<file path="src/rtl/ecc_apb_sequencer.sv">
// ecc_apb_sequencer: APB master that programs ECC_ENC_DEC for one job and returns its result.
// Optional macro ECC_SEQ_SKIP_UNCHANGED_EN skips CODEWORD_WIDTH/NOISE writes matching the shadows.
module ecc_apb_sequencer #(
    parameter int DATA_WIDTH      = 32,
    parameter int AMBA_ADDR_WIDTH = 20,
    parameter int AMBA_WORD       = 32,
    parameter int TIMEOUT_CYCLES  = 1024
) (
    input  logic                       clk,
    input  logic                       rst,
    input  logic                       cmd_valid,
    output logic                       cmd_ready,
    input  logic [1:0]                 cmd_op,
    input  logic [1:0]                 cmd_width,
    input  logic [DATA_WIDTH-1:0]      cmd_data,
    input  logic [DATA_WIDTH-1:0]      cmd_noise,
    output logic [AMBA_ADDR_WIDTH-1:0] PADDR,
    output logic [AMBA_WORD-1:0]       PWDATA,
    output logic                       PSEL,
    output logic                       PENABLE,
    output logic                       PWRITE,
    input  logic                       operation_done,
    input  logic [DATA_WIDTH-1:0]      data_out,
    input  logic [1:0]                 num_of_errors,
    output logic                       res_valid,
    input  logic                       res_ready,
    output logic [DATA_WIDTH-1:0]      res_data,
    output logic [1:0]                 res_errors,
    output logic [1:0]                 res_status,
    output logic                       busy
);

    localparam int CW = $clog2(TIMEOUT_CYCLES + 1);

    typedef enum logic [2:0] {
        S_IDLE,
        S_SETUP,
        S_ACCESS,
        S_WAIT,
        S_RESP
    } state_t;

    state_t                     state_q, state_d;
    logic [1:0]                 idx_q, idx_d, nxt;
    logic [1:0]                 op_q, op_d;
    logic [1:0]                 width_q, width_d;
    logic [DATA_WIDTH-1:0]      data_q, data_d;
    logic [DATA_WIDTH-1:0]      noise_q, noise_d;
    logic [CW-1:0]              cnt_q, cnt_d;
    logic                       psel_q, psel_d;
    logic                       penable_q, penable_d;
    logic                       pwrite_q, pwrite_d;
    logic [AMBA_ADDR_WIDTH-1:0] paddr_q, paddr_d;
    logic [AMBA_WORD-1:0]       pwdata_q, pwdata_d;
    logic                       cmd_ready_q, cmd_ready_d;
    logic                       busy_q, busy_d;
    logic                       res_valid_q, res_valid_d;
    logic [DATA_WIDTH-1:0]      res_data_q, res_data_d;
    logic [1:0]                 res_errors_q, res_errors_d;
    logic [1:0]                 res_status_q, res_status_d;
`ifdef ECC_SEQ_SKIP_UNCHANGED_EN
    logic                       sh_w_vld_q, sh_w_vld_d;
    logic                       sh_n_vld_q, sh_n_vld_d;
    logic [1:0]                 sh_w_q, sh_w_d;
    logic [DATA_WIDTH-1:0]      sh_n_q, sh_n_d;
`endif

    function automatic logic [AMBA_ADDR_WIDTH-1:0] reg_addr(input logic [1:0] idx);
        unique case (idx)
            2'd0:    reg_addr = AMBA_ADDR_WIDTH'(8'h04);
            2'd1:    reg_addr = AMBA_ADDR_WIDTH'(8'h08);
            2'd2:    reg_addr = AMBA_ADDR_WIDTH'(8'h0C);
            default: reg_addr = AMBA_ADDR_WIDTH'(8'h00);
        endcase
    endfunction

    function automatic logic [AMBA_WORD-1:0] reg_wdata(
        input logic [1:0]            idx,
        input logic [1:0]            op,
        input logic [1:0]            w,
        input logic [DATA_WIDTH-1:0] d,
        input logic [DATA_WIDTH-1:0] n
    );
        unique case (idx)
            2'd0:    reg_wdata = AMBA_WORD'(d);
            2'd1:    reg_wdata = AMBA_WORD'(w);
            2'd2:    reg_wdata = AMBA_WORD'(n);
            default: reg_wdata = AMBA_WORD'(op);
        endcase
    endfunction

    always_comb begin
        state_d      = state_q;
        idx_d        = idx_q;
        op_d         = op_q;
        width_d      = width_q;
        data_d       = data_q;
        noise_d      = noise_q;
        cnt_d        = cnt_q;
        psel_d       = psel_q;
        penable_d    = penable_q;
        pwrite_d     = pwrite_q;
        paddr_d      = paddr_q;
        pwdata_d     = pwdata_q;
        res_valid_d  = res_valid_q;
        res_data_d   = res_data_q;
        res_errors_d = res_errors_q;
        res_status_d = res_status_q;
        nxt          = idx_q + 2'd1;
`ifdef ECC_SEQ_SKIP_UNCHANGED_EN
        sh_w_vld_d   = sh_w_vld_q;
        sh_n_vld_d   = sh_n_vld_q;
        sh_w_d       = sh_w_q;
        sh_n_d       = sh_n_q;
        if (nxt == 2'd1 && sh_w_vld_q && sh_w_q == width_q) nxt = 2'd2;
        if (nxt == 2'd2 && sh_n_vld_q && sh_n_q == noise_q) nxt = 2'd3;
`endif
        unique case (state_q)
            S_IDLE: begin
                if (cmd_valid && cmd_ready_q) begin
                    op_d    = cmd_op;
                    width_d = cmd_width;
                    data_d  = cmd_data;
                    noise_d = cmd_noise;
                    if (cmd_op == 2'd3 || cmd_width == 2'd3) begin
                        state_d      = S_RESP;
                        res_valid_d  = 1'b1;
                        res_status_d = 2'b10;
                        res_data_d   = '0;
                        res_errors_d = '0;
                    end else begin
                        state_d  = S_SETUP;
                        idx_d    = 2'd0;
                        psel_d   = 1'b1;
                        pwrite_d = 1'b1;
                        paddr_d  = reg_addr(2'd0);
                        pwdata_d = reg_wdata(2'd0, cmd_op, cmd_width, cmd_data, cmd_noise);
                    end
                end
            end
            S_SETUP: begin
                state_d   = S_ACCESS;
                penable_d = 1'b1;
            end
            S_ACCESS: begin
`ifdef ECC_SEQ_SKIP_UNCHANGED_EN
                if (idx_q == 2'd1) begin
                    sh_w_d     = width_q;
                    sh_w_vld_d = 1'b1;
                end
                if (idx_q == 2'd2) begin
                    sh_n_d     = noise_q;
                    sh_n_vld_d = 1'b1;
                end
`endif
                penable_d = 1'b0;
                if (idx_q == 2'd3) begin
                    state_d  = S_WAIT;
                    psel_d   = 1'b0;
                    pwrite_d = 1'b0;
                    paddr_d  = '0;
                    pwdata_d = '0;
                    cnt_d    = '0;
                end else begin
                    state_d  = S_SETUP;
                    idx_d    = nxt;
                    paddr_d  = reg_addr(nxt);
                    pwdata_d = reg_wdata(nxt, op_q, width_q, data_q, noise_q);
                end
            end
            S_WAIT: begin
                // done takes priority over a timeout landing on the same cycle
                if (operation_done) begin
                    state_d      = S_RESP;
                    res_valid_d  = 1'b1;
                    res_status_d = 2'b00;
                    res_data_d   = data_out;
                    res_errors_d = num_of_errors;
                end else if (cnt_q == CW'(TIMEOUT_CYCLES)) begin
                    state_d      = S_RESP;
                    res_valid_d  = 1'b1;
                    res_status_d = 2'b01;
                    res_data_d   = '0;
                    res_errors_d = '0;
`ifdef ECC_SEQ_SKIP_UNCHANGED_EN
                    sh_w_vld_d   = 1'b0;
                    sh_n_vld_d   = 1'b0;
`endif
                end else begin
                    cnt_d = cnt_q + CW'(1);
                end
            end
            S_RESP: begin
                if (res_ready) begin
                    state_d     = S_IDLE;
                    res_valid_d = 1'b0;
                end
            end
            default: state_d = S_IDLE;
        endcase
        cmd_ready_d = (state_d == S_IDLE);
        busy_d      = (state_d != S_IDLE);
    end

    always_ff @(posedge clk or negedge rst) begin
        if (!rst) begin
            state_q      <= S_IDLE;
            idx_q        <= '0;
            op_q         <= '0;
            width_q      <= '0;
            data_q       <= '0;
            noise_q      <= '0;
            cnt_q        <= '0;
            psel_q       <= 1'b0;
            penable_q    <= 1'b0;
            pwrite_q     <= 1'b0;
            paddr_q      <= '0;
            pwdata_q     <= '0;
            cmd_ready_q  <= 1'b0;
            busy_q       <= 1'b0;
            res_valid_q  <= 1'b0;
            res_data_q   <= '0;
            res_errors_q <= '0;
            res_status_q <= '0;
`ifdef ECC_SEQ_SKIP_UNCHANGED_EN
            sh_w_vld_q   <= 1'b0;
            sh_n_vld_q   <= 1'b0;
            sh_w_q       <= '0;
            sh_n_q       <= '0;
`endif
        end else begin
            state_q      <= state_d;
            idx_q        <= idx_d;
            op_q         <= op_d;
            width_q      <= width_d;
            data_q       <= data_d;
            noise_q      <= noise_d;
            cnt_q        <= cnt_d;
            psel_q       <= psel_d;
            penable_q    <= penable_d;
            pwrite_q     <= pwrite_d;
            paddr_q      <= paddr_d;
            pwdata_q     <= pwdata_d;
            cmd_ready_q  <= cmd_ready_d;
            busy_q       <= busy_d;
            res_valid_q  <= res_valid_d;
            res_data_q   <= res_data_d;
            res_errors_q <= res_errors_d;
            res_status_q <= res_status_d;
`ifdef ECC_SEQ_SKIP_UNCHANGED_EN
            sh_w_vld_q   <= sh_w_vld_d;
            sh_n_vld_q   <= sh_n_vld_d;
            sh_w_q       <= sh_w_d;
            sh_n_q       <= sh_n_d;
`endif
        end
    end

    assign cmd_ready  = cmd_ready_q;
    assign busy       = busy_q;
    assign PSEL       = psel_q;
    assign PENABLE    = penable_q;
    assign PWRITE     = pwrite_q;
    assign PADDR      = paddr_q;
    assign PWDATA     = pwdata_q;
    assign res_valid  = res_valid_q;
    assign res_data   = res_data_q;
    assign res_errors = res_errors_q;
    assign res_status = res_status_q;

endmodule

</file>
<file path="config.mk">
export PLATFORM = asap7
export DESIGN_NAME = ecc_apb_sequencer
export DESIGN_NICKNAME = d
export VERILOG_FILES = /design/src/rtl/ecc_apb_sequencer.sv
export SDC_FILE = /design/constraint.sdc
export NUM_CORES = 1
export LEC_CHECK = 0
export ABC_AREA = 1
export BUFFER_PORTS_ARGS = -buffer_cell BUFx2_ASAP7_75t_R
export CORE_MARGIN = 1
export CORE_UTILIZATION = 45
export CORNER = TC
export CTS_CLUSTER_DIAMETER = 50
export DETAILED_ROUTE_END_ITERATION = 6
export PLACE_DENSITY = 0.71
export REMOVE_ABC_BUFFERS = 1
export SLEW_MARGIN = 20
export SYNTH_ARGS = -nofsm -noshare
export SYNTH_HDL_FRONTEND = slang
export SYNTH_SLANG_ARGS = --single-unit
</file>
<file path="constraint.sdc">
# times in ps, capacitances in fF
create_clock -name clk -period 620 [get_ports clk]
set_input_delay 31 -clock clk [delete_from_list [all_inputs] [get_ports clk]]
set_output_delay 31 -clock clk [all_outputs]
set_load 3 [all_outputs]
</file>
==> results by stage <==
Clock tree:
- TritonCTS built the clock tree.
- The number of gates given a new drive strength after cts is 0.
- In this run, CTS created clock tree buffers numbering 17.
- The number of clock sinks is 127.
- The post-cts hold buffer count is 176.
- The later-pin clock latency in the skew report is 83 ps.
- Clock-pin slew was measured on the worst setup and hold paths at 16 ps.
- The deepest level of the CTS H-tree is 4.
- No sink is reached through more buffers than the 2 on the longest clock path.
- The cell chosen for the clock root is BUFx4.
- The post-CTS repair timing setup buffer count is 0.

Logic synthesis:
- Sequential elements use 49.9% of the synthesized area.
- After synthesis, the mean cell area works out to 0.141 sq um.
- By count the netlist is led by DFFASRHQNx1 (127), NAND2x1 (101), INVx1 (100).
- The area share of the largest cell type after synthesis is 49.9%.
- The dominant synthesized flop cell is DFFASRHQNx1.
- Counting distinct cell types in the post-synthesis netlist gives 27.
- Synthesis produced 682 cells.
- The most frequent cell after synthesis is DFFASRHQNx1.
- Sorting the synthesized cells by area gives the leading types as DFFASRHQNx1 (50%), OAI21x1 (10%), NAND2x1 (9.2%), OA21x2 (7.1%), INVx1 (4.5%).
- Counting flops with an async set or reset pin after synthesis yields a share of 100%.
- For this run, the number of Yosys warnings is 1.
- In this run, synthesis produced a sequential element count of 127.
- The biggest area consumer among synthesized cells is DFFASRHQNx1.
- The synthesized netlist occupies a cell area of 96.5 sq um.

Timing:
- The clock skew is 5.74 ps.
- The count of endpoints failing hold in the final timing report is 2.
- On the final layout, the worst hold slack is -4.63 ps.
- The total negative slack is 0 ps.
- Of the available clock period, the critical path in the final layout requires 62.9%.
- Subtracting the final worst setup slack from the clock period gives 390 ps.
- Setup violations remaining at the end of the flow were counted as 0.
- The worst pin sits at a relative slew slack of 21.2%.
- The final number of max-transition violations is 0.
- For the pin with the worst max-slew slack, the measured transition is 252 ps.
- The fmax is 2.56 GHz.
- Setup repair after global routing left no endpoint under its margin.

Worst setup path:
- The startpoint of the most critical register-to-register path is state_q[1]$_DFF_PN0_.
- The critical path is of the reg -> reg type.
- STA puts the critical path data required time at 676 ps.
- The worst reg2reg path endpoint is res_data[16]$_DFFE_PN0P_.
- STA classifies the critical path endpoint as a flop.
- The highest fanout seen on the critical path is 37.
- STA classifies the critical path startpoint as a flop.
- The length in cells of the worst reg-to-reg path is 8.
- The worst-case register-to-register setup slack is 230 ps.
- Data arrives at the worst endpoint at 446 ps.
- The slowest stage of the critical path belongs to the cell DFFASRHQNx1.
- For this run, the slowest stage of the critical path takes 79 ps.
- Traced cell by cell, the critical path runs through INVx2, AND3x1, NAND2x2, INVx2, OAI21x1, NAND2x2, NOR2x2, OAI21x1.

Cells and area:
- The area of the multi-input gates is 39.0 sq um.
- The sequential cells in the finished layout cover a total of 48.1 sq um.
- The core occupancy in the finished layout is 64.3%.
- The fraction of final layout cells with drive strength greater than 1 is 44.2%.
- The count of cells in the finished layout, fillers not included, comes to 1,280.
- The count of antenna diodes in the layout is 0.
- From synthesis to final layout, the design area changed by 39.0%.
- The count of fill cells added during filler insertion is 1,106.
- The net count of the finished layout is 1,269.
- The cell area after layout is 134 sq um.

Power and ir drop:
- The clock share of power is 18.6%.
- The static leakage power is 98.3 nW.
- The analysis attributes to net switching a power of 0.516 mW.
- The switching power share of the total is 38.5%.
- Internal power comes to 0.825 mW.
- Per report_power, the combinational group accounts for 47.0% of the total.
- Registers are responsible for 34.4% of the overall power.
- The cell area power density is 10,000 nW/um^2.
- The worst vdd rail ir drop is 3.50 mV.

Routing:
- The post-route antenna net violation count is 0.
- The via count normalized by instance count is 5.82.
- The number of design-rule violations left by the first detailed-router iteration is 155.
- The count of vias placed by the detailed router is 7,451.
- Dividing the detail-routed wire length by the instance count gives 1.64 um.
- For this block, the routed nets add up to 2.10 mm of wire.
- The number of detailed-route iterations in the first pass is 4.
- After detailed routing, the number of remaining DRC violations is 0.

Global route:
- Global routing used 9.37% of the available tracks.
- After global routing the overflow that remains totals 0.
- Entering global routing, the biggest net connects 83 pins.
- The number of global-route vias before repair is 7,322.
- The wire length of the first global-routing pass is 3.44 mm.

Floorplanning:
- The number of cell rows is 53.
- In this run the standard cell core region covers 209 sq um.
- For this design the top-level I/O count stands at 201.
- The initial utilization of the core area, before any placement, comes to 46.2%.
- The die is 16.6 um tall.
- The die covers 277 sq um.
- The overall die width is 16.6 um.

Run status:
- The final reports fail on negative hold slack.
- The run finished, with violations left.

Placement:
- The placed cell count is 1,064.
- Buffers placed on the I/O ports in this run total 182.
- The post-detailed-placement half-perimeter wirelength is 1.39 mm.
- At the end of routability-driven placement, the weighted congestion stood at 0.544.
- Once placement finished, the instance area stood at 115 sq um.

Worst hold path:
- The tightest min-delay check is of the in -> async type.

Flow run:
- Across the run, the number of max-cap violations was 0.
critical path, delay by kind of cell, from the launching register on:
family / cells / cell delay (ps)
buffers and inverters: 2 / 28
AND/OR/NAND/NOR: 4 / 174
flip-flops: 1 / 79
AO/OA/AOI/OAI: 2 / 60
through the flow:
step,power [mW],worst slack (ps)
6_report,1.34,230
2_1_floorplan,0.930,-186
3_5_place_dp,1.07,240
3_3_place_gp,1.06,247
4_1_cts,1.33,232
5_1_grt,1.39,213
how the worst max path moves through the flow:
| stage | end | slack [ps] | from | cells past startpoint |
|---|---|---|---|---|
| floorplan | PWDATA[0]$_DFFE_PN0P_ | -186 | state_q[1]$_DFF_PN0_ | 5 |
| global placement | res_valid$_DFFE_PN0P_ | 247 | state_q[1]$_DFF_PN0_ | 9 |
| detailed placement | res_valid$_DFFE_PN0P_ | 240 | state_q[1]$_DFF_PN0_ | 9 |
| CTS | res_data[30]$_DFFE_PN0P_ | 232 | state_q[1]$_DFF_PN0_ | 8 |
| global route | res_data[6]$_DFFE_PN0P_ | 213 | state_q[1]$_DFF_PN0_ | 8 |
| finish | res_data[16]$_DFFE_PN0P_ | 230 | state_q[1]$_DFF_PN0_ | 8 |
power groups by stage:
stage                     Clock, mW  Sequential (mW)  Combinational (mW)
after floorplan                   0            0.457               0.473
after global placement            0            0.466               0.595
after detailed placement          0            0.466               0.600
after CTS                     0.252            0.462               0.620
after global routing          0.259            0.468               0.663
final                         0.249            0.462               0.631
metal layers:
| metal | part of all wire, % | GRT usage [%] | vias to the layer above | wire length, um |
|---|---|---|---|---|
| M1 | - | - | 2946 | - |
| M2 | 39 | 21.8 | 3967 | 810 |
| M3 | 47 | 17.8 | 444 | 981 |
| M4 | 11 | 3.92 | 94 | 225 |
| M5 | 3.7 | 2.73 | 0 | 77 |
| M6 | 0 | 0 | 0 | 0 |
| M7 | 0 | 0 | - | 0 |
kinds of logic after synthesis:
| family | share of synthesized area [%] |
|---|---|
| AO/OA/AOI/OAI | 22.4 |
| XOR/XNOR | 0.166 |
| buffers and inverters | 9.58 |
| flip-flops | 49.9 |
| other | 0.0907 |
| AND/OR/NAND/NOR | 17.9 |
cell usage in the layout, fill, tap and decap left out, drive strengths merged, types with 2 or more instances in the layout:
cell	n
DFFASRHQN	127
OA21	67
AND2	39
TIELO	18
BUF	394
NOR3	2
TIEHI	127
NAND2	105
INV	113
NOR2	19
NAND3	2
AO21	43
AND3	8
OR3	13
OAI21	86
AOI21	6
final cells by class:
class,instances,share of cell area [%]
clock buffers,21,3.02
clock inverters,10,0.707
inverters,103,3.39
flip-flops and latches,127,35.9
multi-input cells,395,29.1
repair buffers,373,20.9
tie cells,145,4.73
well taps,106,2.30
state kept, by name (all words and copies together) (netlist names):
register	count
state_q	3
width_q	2
idx_q	2
cmd_ready	1
res_status	2
PADDR	2
busy	1
res_data	32
PWRITE	1
noise_q	32
res_valid	1
op_q	2
PWDATA	32
cnt_q	11
PENABLE	1
res_errors	2
No activity file was read; power rests on OpenSTA's default activity.
